===== config.mk =====
export PLATFORM = ihp-sg13g2
export DESIGN_NAME = wb_timer16
export DESIGN_NICKNAME = d
export VERILOG_FILES = /design/src/rtl/wb_timer16.sv
export SDC_FILE = /design/constraint.sdc
export NUM_CORES = 1
export LEC_CHECK = 0
export ABC_AREA = 1
export BUFFER_PORTS_ARGS = -buffer_cell sg13g2_buf_2
export CAP_MARGIN = 5
export CORE_UTILIZATION = 55
export CTS_CLUSTER_SIZE = 4
export DETAILED_ROUTE_END_ITERATION = 7
export PLACE_DENSITY = 0.77
export SYNTH_ARGS = -nofsm -noshare
export SYNTH_HDL_FRONTEND = slang
export SYNTH_SLANG_ARGS = --single-unit

===== constraint.sdc =====
create_clock -name clk_i -period 4.3 [get_ports clk_i]
set_clock_uncertainty 0.05 [all_clocks]
set_input_delay 0.43 -clock clk_i [delete_from_list [all_inputs] [get_ports clk_i]]
set_output_delay 0.43 -clock clk_i [all_outputs]
set_load 0.005 [all_outputs]

===== src/rtl/wb_timer16.sv =====
// 16-bit WISHBONE timer/counter: prescaled up-counter with compare/clear-on-match,
// overflow and compare flags, and an interrupt request released by the CPU acknowledge.
module wb_timer16 #(
    parameter logic [7:0] ADR_BASE = 8'h00,
    parameter int         PRESC_W  = 10
) (
    input  logic       clk_i,
    input  logic       rst_i,
    input  logic [7:0] wb_adr_i,
    input  logic [7:0] wb_dat_i,
    output logic [7:0] wb_dat_o,
    input  logic       wb_stb_i,
    input  logic       wb_we_i,
    output logic       wb_ack_o,
    output logic       irq_req_o,
    input  logic       irq_ack_i
);
    localparam logic [2:0] IDX_CTRL = 3'd0;
    localparam logic [2:0] IDX_STAT = 3'd1;
    localparam logic [2:0] IDX_CNTL = 3'd2;
    localparam logic [2:0] IDX_CNTH = 3'd3;
    localparam logic [2:0] IDX_CMPL = 3'd4;
    localparam logic [2:0] IDX_CMPH = 3'd5;

    logic [2:0]         cs_q, cs_d;
    logic               ctc_q, ctc_d;
    logic               cmpie_q, cmpie_d;
    logic               ovfie_q, ovfie_d;
    logic               ovf_q, ovf_d;
    logic               cmpf_q, cmpf_d;
    logic [15:0]        cnt_q, cnt_d;
    logic [15:0]        cmp_q, cmp_d;
    logic [7:0]         temp_q, temp_d;
    logic [PRESC_W-1:0] presc_q, presc_d;
    logic               ack_q, ack_d;
    logic [7:0]         dat_q, dat_d;
    logic               irq_q, irq_d;

    logic       acc, wr, rd, run, tick, psr_wr;
    logic       ovf_set, cmpf_set, ovf_clr, cmpf_clr;
    logic [2:0] idx;

    // Bus access decode; a held strobe is re-accepted only after the ack cycle.
    always_comb begin
        idx = wb_adr_i[2:0];
        acc = wb_stb_i && (wb_adr_i[7:3] == ADR_BASE[7:3]) && !ack_q;
        wr  = acc && wb_we_i;
        rd  = acc && !wb_we_i;
    end

    always_comb begin
        run = (cs_q >= 3'd1) && (cs_q <= 3'd5);
        case (cs_q)
            3'd1:    tick = 1'b1;
            3'd2:    tick = &presc_q[2:0];
            3'd3:    tick = &presc_q[5:0];
            3'd4:    tick = &presc_q[7:0];
            3'd5:    tick = &presc_q[9:0];
            default: tick = 1'b0;
        endcase
        psr_wr  = wr && (idx == IDX_CTRL) && wb_dat_i[6];
        presc_d = (!run || psr_wr) ? '0 : presc_q + PRESC_W'(1);
    end

    always_comb begin
        cs_d     = cs_q;
        ctc_d    = ctc_q;
        cmpie_d  = cmpie_q;
        ovfie_d  = ovfie_q;
        cnt_d    = cnt_q;
        cmp_d    = cmp_q;
        temp_d   = temp_q;
        cmpf_set = 1'b0;
        ovf_set  = 1'b0;
        cmpf_clr = 1'b0;
        ovf_clr  = 1'b0;
        dat_d    = 8'h00;

        // Overflow fires whenever a tick leaves 16'hFFFF, whether by wrap or by CTC clear.
        if (tick) begin
            cmpf_set = (cnt_q == cmp_q);
            ovf_set  = (cnt_q == 16'hFFFF);
            cnt_d    = (ctc_q && (cnt_q == cmp_q)) ? 16'h0000 : cnt_q + 16'd1;
        end

        if (wr) begin
            case (idx)
                IDX_CTRL: {ovfie_d, cmpie_d, ctc_d, cs_d} = wb_dat_i[5:0];
                IDX_STAT: begin
                    ovf_clr  = wb_dat_i[0];
                    cmpf_clr = wb_dat_i[1];
                end
                IDX_CNTL: begin
                    cnt_d    = {temp_q, wb_dat_i};
                    cmpf_set = 1'b0;
                    ovf_set  = 1'b0;
                end
                IDX_CNTH, IDX_CMPH: temp_d = wb_dat_i;
                IDX_CMPL: cmp_d = {temp_q, wb_dat_i};
                default: ;
            endcase
        end

        if (rd) begin
            case (idx)
                IDX_CTRL: dat_d = {2'b00, ovfie_q, cmpie_q, ctc_q, cs_q};
                IDX_STAT: dat_d = {6'b000000, cmpf_q, ovf_q};
                IDX_CNTL: begin
                    dat_d  = cnt_q[7:0];
                    temp_d = cnt_q[15:8];
                end
                IDX_CNTH: dat_d = temp_q;
                IDX_CMPL: dat_d = cmp_q[7:0];
                IDX_CMPH: dat_d = cmp_q[15:8];
                default:  dat_d = 8'h00;
            endcase
        end

        if (irq_ack_i) begin
            if (cmpf_q && cmpie_q)
                cmpf_clr = 1'b1;
            else if (ovf_q && ovfie_q)
                ovf_clr = 1'b1;
        end

        // A hardware set outranks any clear in the same cycle.
        cmpf_d = (cmpf_q && !cmpf_clr) || cmpf_set;
        ovf_d  = (ovf_q && !ovf_clr) || ovf_set;
        irq_d  = (cmpf_q && cmpie_q) || (ovf_q && ovfie_q);
        ack_d  = acc;
    end

    always_ff @(posedge clk_i or posedge rst_i) begin
        if (rst_i) begin
            cs_q    <= 3'd0;
            ctc_q   <= 1'b0;
            cmpie_q <= 1'b0;
            ovfie_q <= 1'b0;
            ovf_q   <= 1'b0;
            cmpf_q  <= 1'b0;
            cnt_q   <= 16'h0000;
            cmp_q   <= 16'h0000;
            temp_q  <= 8'h00;
            presc_q <= '0;
            ack_q   <= 1'b0;
            dat_q   <= 8'h00;
            irq_q   <= 1'b0;
        end else begin
            cs_q    <= cs_d;
            ctc_q   <= ctc_d;
            cmpie_q <= cmpie_d;
            ovfie_q <= ovfie_d;
            ovf_q   <= ovf_d;
            cmpf_q  <= cmpf_d;
            cnt_q   <= cnt_d;
            cmp_q   <= cmp_d;
            temp_q  <= temp_d;
            presc_q <= presc_d;
            ack_q   <= ack_d;
            dat_q   <= dat_d;
            irq_q   <= irq_d;
        end
    end

    assign wb_dat_o  = dat_q;
    assign wb_ack_o  = ack_q;
    assign irq_req_o = irq_q;
endmodule


==> load_flow_metrics.sql, run 1 <==
INSERT INTO impl_metrics (metric_group, metric, value, unit) VALUES
('floorplanning', 'well_tap_count', '0', ''),
('worst_setup_path', 'critical_path_required', '4.46', 'ns'),
('routing', 'wl_metal4', '555', 'um'),
('worst_setup_path', 'start_kind', 'register', ''),
('routing', 'dr_total_vias', '2976', ''),
('sta', 'setup_viol', '0', ''),
('routing', 'metal3WireLength', '5520', 'um'),
('power', 'report.power.total', '1.44', 'mW'),
('synthesis', 'synth_top_cells_by_area', 'sg13g2_dfrbpq_1, sg13g2_o21ai_1, sg13g2_nand2_1', ''),
('clock_tree', 'worstSkewPairLatency', '0.34', 'ns'),
('synthesis', 'postSynthCellCount', '378', ''),
('status', 'violations', 'fanout limit', ''),
('worst_setup_path', 'cp_slowest_stage_delay', '0.25', 'ns'),
('layout', 'flow.area_growth_from_synthesis', '14.2', '%'),
('sta', 'grt_setup_unrepaired', 'false', ''),
('floorplanning', 'coreArea', '10600', 'sq um'),
('status', 'outcome', 'finished with violations', ''),
('floorplanning', 'start_util', '0.566', ''),
('worst_setup_path', 'worst-path-buf-inv', '0', ''),
('place', 'gp_congestion', '0.483', ''),
('floorplanning', 'die_area', '19500', 'sq um'),
('sta', 'clock.fmax', '412', 'MHz'),
('clock_tree', 'post_cts.repair.setup_buffers', '0', ''),
('sta', 'drv_slew', '0', ''),
('synthesis', 'synth_comb_area_leader', 'simple AND/OR/NAND/NOR gates', ''),
('synthesis', 'synth_xor_xnor_area_share', '0.0362', ''),
('place', 'hpwl', '9190', 'um'),
('routing', 'drt_wl_total', '12100', 'um'),
('clock_tree', 'tritoncts_buffer_count', '17', ''),
('place', 'dp.cells', '425', ''),
('worst_setup_path', 'r2r_setup_slack', '1.88', 'ns'),
('clock_tree', 'clk_pin_slew', '0.03', 'ns'),
('layout', 'design.final.nets', '465', ''),
('sta', 'hold_viol', '0', ''),
('synthesis', 'simple_gate_area_share_of_the_yosys_netlist', '0.204', ''),
('sta', 'fin_tns_setup', '0', 'ns'),
('global_routing', 'wire_length_of_the_first_global_routing_pass', '18900', 'um'),
('floorplanning', 'die_x', '140', 'um'),
('routing', 'drcViolationCount', '0', ''),
('synthesis', 'post-synth-top-area-cell', 'sg13g2_dfrbpq_1', ''),
('clock_tree', 'cts.sinks', '68', ''),
('synthesis', 'netlist-cell-type-count', '25', ''),
('worst_setup_path', 'kind_of_capture_point_of_the_worst_setup_path', 'register', ''),
('sta', 'max_slew_margin', '0.759', ''),
('synthesis', 'synth.cell_area', '6020', 'sq um'),
('routing', 'route.detailed.vias_per_inst', '6.56', ''),
('sta', 'number_of_max_fanout_violations_in_the_final_report', '1', ''),
('routing', 'routedLengthmetal2', '5960', 'um'),
('layout', 'drive_gt1_frac', '0.119', ''),
('synthesis', 'synth_ff_type', 'sg13g2_dfrbpq_1', ''),
('floorplanning', 'placement_rows', '27', ''),
('synthesis', 'yosysWarnings', '1', ''),
('worst_setup_path', 'timing.critical_path.max_delay_family', 'simple AND/OR/NAND/NOR gates', ''),
('sta', 'worstMarginPinSlew', '0.604', 'ns'),
('routing', 'antenna_left', '0', ''),
('global_routing', 'gr_util_all_layers', '0.0878', ''),
('layout', 'number_of_inserted_diodes', '0', ''),
('layout', 'final_core_util', '0.646', ''),
('synthesis', 'mappedNetlistNets', '399', ''),
('clock_tree', 'max_clock_buf_depth', '2', ''),
('synthesis', 'post-synth-top-count-cell', 'sg13g2_dfrbpq_1', ''),
('global_routing', 'grt_max_degree', '17', ''),
('worst_setup_path', 'crit_path_top_delay_cell', 'sg13g2_nand4_1', ''),
('synthesis', 'synth.top_cells.by_count', 'sg13g2_dfrbpq_1, sg13g2_inv_1, sg13g2_o21ai_1', ''),
('clock_tree', 'clock_tree.htree_level_count', '4', ''),
('clock_tree', 'tritoncts', 'done', ''),
('flow_run', 'maxCapViolations', '0', ''),
('synthesis', 'yosys_register_bits', '68', ''),
('worst_setup_path', 'critPathMostFrequentCell', 'sg13g2_nand3_1', ''),
('hold_path', 'min_path_type', 'in -> reg', ''),
('worst_setup_path', 'critPathArrivalTime', '2.58', 'ns');
## flip-flops by register name, indices dropped and copies added (netlist names), 3 cells and up
register,flops
cs_q,3
cmp_q,16
presc_q,10
temp_q,8
cnt_q,16
wb_dat_o,8
## through the flow
step                      cell area (sq um)  setup WS [ns]
after floorplan                        6020           2.24
final                                  6870           1.88
after detailed placement               6410           1.92
after global placement                 6410           2.05
after global routing                   6870           1.59
after CTS                              6870           1.91
## logic make-up after synthesis
| kind of cell | after synthesis |
|---|---|
| AND/OR/NAND/NOR | 143 |
| AO/OA/AOI/OAI | 92 |
| flip-flops | 68 |
| buffers and inverters | 60 |
| XOR/XNOR | 15 |
## per-layer routing
metal   up-vias  global-route usage  share of wire
Metal3      114               0.142           0.46
Metal1     1486                   -              -
Metal2     1374               0.216           0.49
Metal4        2             0.00168          0.046
Metal5        -                   0         0.0026
## path summary, 6_finish.rpt
kind,to,from,depth (start not counted)
min in group asynchronous,cnt_q[12]$_DFF_PP0_,rst_i,2
max in group asynchronous,wb_dat_o[1]$_DFF_PP0_,rst_i,5
worst max register to register,cnt_q[14]$_DFF_PP0_,presc_q[0]$_DFF_PP0_,16
worst max-delay path,cnt_q[14]$_DFF_PP0_,presc_q[0]$_DFF_PP0_,16
worst min register to register,presc_q[0]$_DFF_PP0_,presc_q[0]$_DFF_PP0_,1
worst min-delay path,wb_ack_o$_DFF_PP0_,wb_adr_i[4],2
## area by class of cell
type / count / area [sq um]
clock inverter: 12 / 65.3
clock buffer: 17 / 392
multi-input combinational: 250 / 2350
timing repair buffer: 55 / 454
sequential: 68 / 3330
fill: 547 / 3760
inverter: 52 / 283
## layout by cell type (no fill, tap or decap), types with 2 or more instances in the layout
cell,netlist,routed
sg13g2_nand4_1,5,5
sg13g2_a221oi_1,4,4
sg13g2_nor2b_1,2,2
sg13g2_a21oi_1,14,14
sg13g2_buf_1,8,25
sg13g2_nand2b_1,8,8
sg13g2_nand3_1,26,26
sg13g2_dfrbpq_1,68,68
sg13g2_xnor2_1,3,3
sg13g2_o21ai_1,49,49
sg13g2_nand2_1,47,47
sg13g2_nor2_1,25,25
sg13g2_nand2_2,2,2
sg13g2_buf_2,0,30
sg13g2_nor3_1,14,14
sg13g2_buf_8,0,16
sg13g2_inv_1,52,64
sg13g2_nor4_1,3,3
sg13g2_xor2_1,12,12
sg13g2_nor3_2,4,4
sg13g2_and2_1,3,3
sg13g2_a22oi_1,24,24
## report_power, final
part | internal, mW | switching (mW)
registers | 0.877 | 0.0150
logic | 0.0278 | 0.0454
clock network | 0.289 | 0.181
(Power assumes the default switching activity.)
==> run 2, diff against run 1 <==
CORE_UTILIZATION = 53   (was 55)
PLACE_DENSITY = 0.78   (was 0.77)
clock period = 2.15 ns   (was 4.3 ns; I/O delays follow)
==> run 2 against run 1 <==
The run still ends with fanout limit unresolved. Core utilization rose by 0.67 points. Flip-flop and latch count did not move. Final cell count grew 4.6%. Register-to-register slack worse by 1.8 ns. Combinational power up 100%. Wire length rose by 3.2%. Power increased by 100%. Via count rose by 2.5%. Clock power rose by 99%. Largest cell class unchanged.
==> load_flow_metrics.sql, run 2 (same netlist as run 1, synthesis figures left out) <==
INSERT INTO impl_metrics (metric_group, metric, value, unit) VALUES
('status', 'outcome', 'finished with violations', ''),
('status', 'violations', 'fanout limit', ''),
('routing', 'drtIter0Drc', '183', ''),
('sta', 'timing.final.crit_period', '2.12', 'ns'),
('routing', 'drcViolationCount', '0', ''),
('routing', 'post_detailed_route_wirelength_per_cell', '26.2', 'um'),
('floorplanning', 'coreArea', '10800', 'sq um'),
('place', 'port_buffers', '30', ''),
('hold_path', 'hold_path_startpoint', 'wb_dat_i[2]', ''),
('clock_tree', 'cts_root_buffer', 'sg13g2_buf_4', ''),
('place', 'dp.cells', '435', ''),
('floorplanning', 'placement_rows', '27', ''),
('worst_setup_path', 'kind_of_capture_point_of_the_worst_setup_path', 'register', ''),
('routing', 'dr_total_vias', '3051', ''),
('global_routing', 'first_global_vias', '2982', ''),
('worst_setup_path', 'r2r_setup_slack', '0.03', 'ns'),
('layout', 'drive_gt1_frac', '0.124', ''),
('routing', 'drt_first_pass_iters', '4', ''),
('global_routing', 'gr_util_all_layers', '0.0904', ''),
('floorplanning', 'num_io_pins', '31', ''),
('clock_tree', 'clk_pin_slew', '0.03', 'ns'),
('global_routing', 'grt_max_degree', '17', ''),
('place', 'hpwl', '9520', 'um'),
('layout', 'final_cell_mix', 'sg13g2_dfrbpq_1, sg13g2_inv_1, sg13g2_o21ai_1', ''),
('sta', 'clock.fmax', '472', 'MHz'),
('worst_setup_path', 'worstPathMaxFanout', '4', ''),
('global_routing', 'grt_antenna_before_repair', '0', ''),
('global_routing', 'grt.overflow.total', '0', ''),
('sta', 'hold_viol', '0', ''),
('worst_setup_path', 'crit-reg2reg-capture', 'cnt_q[14]$_DFF_PP0_', ''),
('hold_path', 'holdPathEnd', 'cs_q[2]$_DFFE_PP0P_', ''),
('clock_tree', 'max_clock_buf_depth', '2', ''),
('clock_tree', 'tritoncts', 'done', ''),
('sta', 'setup_viol', '0', ''),
('sta', 'worstMarginPinSlew', '0.302', 'ns'),
('place', 'gp_congestion', '0.482', ''),
('layout', 'finalNonFillerCells', '475', ''),
('sta', 'max_slew_margin', '0.880', ''),
('global_routing', 'wire_length_of_the_first_global_routing_pass', '19700', 'um'),
('layout', 'most_common_library_cell_in_the_layout_ignoring_fill_and_taps', 'sg13g2_dfrbpq_1', ''),
('routing', 'route.detailed.vias_per_inst', '6.42', ''),
('floorplanning', 'well_tap_count', '0', ''),
('sta', 'period_utilization', '0.985', ''),
('clock_tree', 'clock_tree.htree_level_count', '4', ''),
('layout', 'num-fill-cells', '543', ''),
('routing', 'antenna_left', '0', ''),
('layout', 'flow.area_growth_from_synthesis', '17.5', '%'),
('worst_setup_path', 'critPathArrivalTime', '2.27', 'ns'),
('sta', 'number_of_max_fanout_violations_in_the_final_report', '1', ''),
('floorplanning', 'die_height', '142', 'um'),
('layout', 'design.final.nets', '486', ''),
('sta', 'drv_slew', '0', ''),
('routing', 'drt_wl_total', '12500', 'um'),
('worst_setup_path', 'r2r_cells', '17', ''),
('sta', 'fin_tns_setup', '0', 'ns'),
('clock_tree', 'worstSkewPairLatency', '0.34', 'ns'),
('hold_path', 'hold_path_depth', '3', ''),
('power', 'power.density', '406', 'nW/um^2'),
('worst_setup_path', 'critical_path_required', '2.30', 'ns'),
('clock_tree', 'tritoncts_buffer_count', '17', ''),
('hold_path', 'min_path_type', 'in -> reg', ''),
('layout', 'reg_top3', 'cmp_q: 16 flops, cnt_q: 16 flops, presc_q: 10 flops', ''),
('clock_tree', 'cts.sinks', '68', ''),
('floorplanning', 'start_util', '0.556', ''),
('power', 'leak_pwr', '274', 'nW'),
('floorplanning', 'die_x', '142', 'um'),
('layout', 'number_of_inserted_diodes', '0', ''),
('worst_setup_path', 'crit_type', 'reg -> reg', ''),
('worst_setup_path', 'start_kind', 'register', ''),
('flow_run', 'maxCapViolations', '0', ''),
('floorplanning', 'die_area', '20000', 'sq um'),
('power', 'vdd_ir_drop_max', '0.00599', 'V'),
('sta', 'grt_setup_unrepaired', 'true', ''),
('worst_setup_path', 'regToRegStartpoint', 'presc_q[0]$_DFF_PP0_', '');
run 2: cell count changes in the layout (fill, tap and decap cells not counted), sizes merged:
cell,change
buf,+19
dlygate4sd3,+2
run 2: per-layer routing:
metal   track usage  wire, um  vias up
Metal1            -         -     1530
Metal4      0.00186       732        0
Metal5            0         0        -
Metal3        0.135      5350      138
Metal2        0.237      6370     1383
run 2: area by class of cell:
cell class | instances | area (sq um) | area share
Multi-Input combinational cell | 250 | 2350 | 0.332
Timing Repair Buffer | 76 | 651 | 0.0921
Clock buffer | 17 | 392 | 0.0554
Sequential cell | 68 | 3330 | 0.471
Clock inverter | 12 | 65.3 | 0.00924
Inverter | 52 | 283 | 0.0400
run 2: stage by stage:
stage	util	area, sq um	hold slack, ns	setup WS (ns)	power (mW)
3_5_place_dp	0.599	6490	0.225	-0.0342	1.95
5_1_grt	0.653	7070	0.00784	-0.163	2.97
4_1_cts	0.647	7000	0.00995	0.0365	2.89
3_3_place_gp	0.599	6490	0.219	0.139	1.94
2_1_floorplan	-	6020	0.209	0.0853	1.89
6_report	0.653	7070	0.0210	0.0314	2.87
run 2: worst max-delay path, cell delays in order (launching register included):
cell,delay (ns)
sg13g2_dfrbpq_2,0.19
sg13g2_nand2_2,0.06
sg13g2_nor3_2,0.08
sg13g2_nand3_1,0.15
sg13g2_nor2b_2,0.10
sg13g2_nand3_1,0.11
sg13g2_nand2_2,0.07
sg13g2_nand4_1,0.16
sg13g2_nor3_2,0.11
sg13g2_nand4_1,0.15
sg13g2_nor3_2,0.14
sg13g2_nand3_1,0.11
sg13g2_buf_4,0.11
sg13g2_nor2_1,0.10
sg13g2_nand2_1,0.09
sg13g2_nand2b_1,0.05
sg13g2_nand3_1,0.07
sg13g2_o21ai_1,0.06
run 2: timing repair:
action	in CTS	in global routing
setup buffers	2	7
hold buffers	2	0
resized for setup	0	3
endpoints found under the hold margin	1	0
setup endpoints to repair	1	5
pin swaps	1	4
run 2: worst max path at each step:
| stage | from | endpoint | cells after the start |
|---|---|---|---|
| 2_1_floorplan | presc_q[0]$_DFF_PP0_ | cnt_q[14]$_DFF_PP0_ | 16 |
| 3_3_place_gp | presc_q[0]$_DFF_PP0_ | cnt_q[14]$_DFF_PP0_ | 16 |
| 3_5_place_dp | presc_q[0]$_DFF_PP0_ | cnt_q[14]$_DFF_PP0_ | 16 |
| 4_1_cts | presc_q[0]$_DFF_PP0_ | cnt_q[15]$_DFF_PP0_ | 18 |
| 5_1_grt | presc_q[0]$_DFF_PP0_ | cnt_q[15]$_DFF_PP0_ | 18 |
| 6_report | presc_q[0]$_DFF_PP0_ | cnt_q[14]$_DFF_PP0_ | 17 |
run 2: power by group:
| part | switching (mW) | total (mW) | internal [mW] |
|---|---|---|---|
| logic | 0.0913 | 0.150 | 0.0583 |
| registers | 0.0304 | 1.79 | 1.76 |
| clock network | 0.359 | 0.936 | 0.577 |
==> run 3, diff against run 2 <==
ABC_AREA = unset   (was 1)
CORE_UTILIZATION = 54   (was 53)
==> run 3 against run 2 <==
Synthesized cell count is 8.5% lower. Flip-flop and latch count stayed put. Power is 2.7% higher. Hold slack better by 0.038 ns. Core utilization is 2.6 points lower. Final cell count is 13% lower. Combinational power is 45% higher. Critical path type unchanged. Largest cell class unchanged. The run still ends with fanout limit unresolved.
==> load_flow_metrics.sql, run 3 <==
INSERT INTO impl_metrics (metric_group, metric, value, unit) VALUES
('status', 'outcome', 'finished with violations', ''),
('status', 'violations', 'fanout limit', ''),
('layout', 'final_cell_mix', 'sg13g2_dfrbpq_1, sg13g2_mux2_1, sg13g2_buf_2', ''),
('clock_tree', 'ctsHoldBuffers', '0', ''),
('routing', 'antenna_left', '0', ''),
('clock_tree', 'tritoncts', 'done', ''),
('floorplanning', 'coreArea', '11600', 'sq um'),
('routing', 'drt_wl_total', '12300', 'um'),
('sta', 'timing.final.crit_period', '1.74', 'ns'),
('global_routing', 'grt_antenna_before_repair', '0', ''),
('layout', 'most_common_library_cell_in_the_layout_ignoring_fill_and_taps', 'sg13g2_dfrbpq_1', ''),
('synthesis', 'synthDominantCellAreaShare', '0.507', ''),
('layout', 'number_of_inserted_diodes', '0', ''),
('synthesis', 'avgSynthCellArea', '19.0', 'sq um'),
('clock_tree', 'tritoncts_buffer_count', '17', ''),
('global_routing', 'first_global_vias', '2845', ''),
('sta', 'worstMarginPinSlew', '0.658', 'ns'),
('sta', 'fin_tns_setup', '0', 'ns'),
('global_routing', 'wire_length_of_the_first_global_routing_pass', '19300', 'um'),
('clock_tree', 'post_cts.repair.setup_buffers', '0', ''),
('layout', 'design_area', '7290', 'sq um'),
('place', 'hpwl', '9380', 'um'),
('synthesis', 'synth.top_cells.by_count', 'sg13g2_dfrbpq_1, sg13g2_mux2_1, sg13g2_xnor2_1', ''),
('clock_tree', 'max_clock_buf_depth', '2', ''),
('worst_setup_path', 'critical_path_required', '2.31', 'ns'),
('worst_setup_path', 'regToRegStartpoint', 'presc_q[0]$_DFF_PP0_', ''),
('floorplanning', 'die_x', '145', 'um'),
('clock_tree', 'cts_resized', '0', ''),
('layout', 'flow.area_growth_from_synthesis', '10.8', '%'),
('synthesis', 'yosys_register_bits', '68', ''),
('clock_tree', 'clk_pin_slew', '0.03', 'ns'),
('worst_setup_path', 'kind_of_capture_point_of_the_worst_setup_path', 'register', ''),
('layout', 'final_core_util', '0.627', ''),
('floorplanning', 'die_height', '145', 'um'),
('floorplanning', 'die_area', '21100', 'sq um'),
('sta', 'grt_setup_unrepaired', 'false', ''),
('layout', 'design.final.nets', '426', ''),
('sta', 'setup_viol', '0', ''),
('routing', 'drcViolationCount', '0', ''),
('sta', 'number_of_max_fanout_violations_in_the_final_report', '1', ''),
('flow_run', 'maxCapViolations', '0', ''),
('worst_setup_path', 'crit_type', 'reg -> reg', ''),
('sta', 'period_utilization', '0.809', ''),
('routing', 'drt_first_pass_iters', '4', ''),
('sta', 'fin_worst_hold_slack', '0.0595', 'ns'),
('synthesis', 'synth_ff_type', 'sg13g2_dfrbpq_1', ''),
('worst_setup_path', 'start_kind', 'register', ''),
('floorplanning', 'num_io_pins', '31', ''),
('worst_setup_path', 'critPathArrivalTime', '1.90', 'ns'),
('synthesis', 'ys_seq_area_frac', '0.507', ''),
('clock_tree', 'clock_tree.htree_level_count', '4', ''),
('global_routing', 'grt.overflow.total', '0', ''),
('synthesis', 'post-synth-top-area-cell', 'sg13g2_dfrbpq_1', ''),
('synthesis', 'mappedNetlistNets', '367', ''),
('synthesis', 'yosysWarnings', '1', ''),
('floorplanning', 'start_util', '0.565', ''),
('synthesis', 'postSynthCellCount', '346', ''),
('hold_path', 'min_path_type', 'in -> reg', ''),
('global_routing', 'grt_max_degree', '17', ''),
('routing', 'drtIter0Drc', '218', ''),
('layout', 'drive_gt1_frac', '0.125', ''),
('synthesis', 'synth_top_cells_by_area', 'sg13g2_dfrbpq_1, sg13g2_mux2_1, sg13g2_xnor2_1', ''),
('power', 'report.power.total', '2.95', 'mW'),
('hold_path', 'hold_path_startpoint', 'wb_dat_i[7]', ''),
('power', 'vdd_ir_drop_max', '0.00425', 'V'),
('clock_tree', 'cts_root_buffer', 'sg13g2_buf_4', ''),
('sta', 'hold_viol', '0', ''),
('routing', 'post_detailed_route_wirelength_per_cell', '29.5', 'um'),
('global_routing', 'gr_util_all_layers', '0.0829', ''),
('floorplanning', 'placement_rows', '28', ''),
('layout', 'reg_top3', 'cmp_q: 16 flops, cnt_q: 16 flops, presc_q: 10 flops', ''),
('worst_setup_path', 'timing.critical_path.from', 'presc_q[0]$_DFF_PP0_', ''),
('place', 'port_buffers', '30', ''),
('clock_tree', 'worstSkewPairLatency', '0.33', 'ns'),
('routing', 'dr_total_vias', '2781', ''),
('worst_setup_path', 'worstPathMaxFanout', '7', ''),
('power', 'leak_pwr', '314', 'nW'),
('routing', 'route.detailed.vias_per_inst', '6.70', ''),
('synthesis', 'post-synth-top-count-cell', 'sg13g2_dfrbpq_1', ''),
('clock_tree', 'cts.sinks', '68', ''),
('place', 'gp_congestion', '0.490', ''),
('power', 'power.density', '404', 'nW/um^2'),
('place', 'place_area', '6830', 'sq um'),
('sta', 'clock.fmax', '575', 'MHz'),
('floorplanning', 'well_tap_count', '0', ''),
('synthesis', 'netlist-cell-type-count', '32', ''),
('synthesis', 'synth.cell_area', '6580', 'sq um'),
('sta', 'drv_slew', '0', ''),
('sta', 'max_slew_margin', '0.738', '');
run 3: layout make-up:
cell class,count,area [sq um]
Fill cell,573,4340
Sequential cell,68,3330
Multi-Input combinational cell,249,2970
Timing Repair Buffer,57,470
Clock buffer,17,392
Clock inverter,12,65.3
Inverter,12,65.3
run 3: kinds of logic (layout without fill, tap and decap cells):
kind of cell    after synthesis  after routing  synth area share
xor+xnor                     38             38            0.0839
buf+inv                      29             98            0.0425
mux                          44             44             0.124
compound gates               65             65             0.100
flops                        68             68             0.507
simple gates                102            102             0.143
run 3: metrics by stage:
| stage | setup slack (ns) | instances |
|---|---|---|
| after floorplan | 0.489 | 346 |
| after global placement | 0.416 | 386 |
| after detailed placement | 0.403 | 386 |
| after CTS | 0.403 | 415 |
| after global routing | 0.230 | 415 |
| final | 0.411 | 415 |
run 3: layer usage:
| metal | part of all wire | vias up | GRT usage | routed length, um |
|---|---|---|---|---|
| Metal1 | - | 1425 | - | - |
| Metal2 | 0.50 | 1293 | 0.206 | 6180 |
| Metal3 | 0.46 | 59 | 0.134 | 5610 |
| Metal4 | 0.033 | 4 | 0.000436 | 406 |
| Metal5 | 0.0041 | - | 0 | 50 |
run 3: critical path: stages (launching register included):
cell and delay (ns):
sg13g2_dfrbpq_1 0.23, sg13g2_nand3_1 0.18, sg13g2_nor3_2 0.22, sg13g2_a21o_2 0.20
sg13g2_nand4_1 0.39, sg13g2_buf_1 0.22, sg13g2_o21ai_1 0.07, sg13g2_a21oi_1 0.05
run 3: path summary, 6_finish.rpt:
path / cells past startpoint / end / slack, ns
hold reg to reg: 2 / presc_q[5]$_DFF_PP0_ / 0.27
hold / removal: 2 / cmp_q[7]$_DFFE_PP0P_ / 0.06
setup / recovery: 7 / cnt_q[13]$_DFF_PP0_ / 0.41
min in group asynchronous: 2 / cnt_q[9]$_DFF_PP0_ / 0.17
max in group asynchronous: 4 / cnt_q[6]$_DFF_PP0_ / 1.33
setup reg to reg: 7 / cnt_q[13]$_DFF_PP0_ / 0.41
run 3: power breakdown:
part | internal [mW] | total [mW] | switching [mW]
combinational | 0.0970 | 0.217 | 0.120
clock | 0.577 | 0.926 | 0.349
sequential | 1.76 | 1.81 | 0.0490
total | 2.43 | 2.95 | 0.518
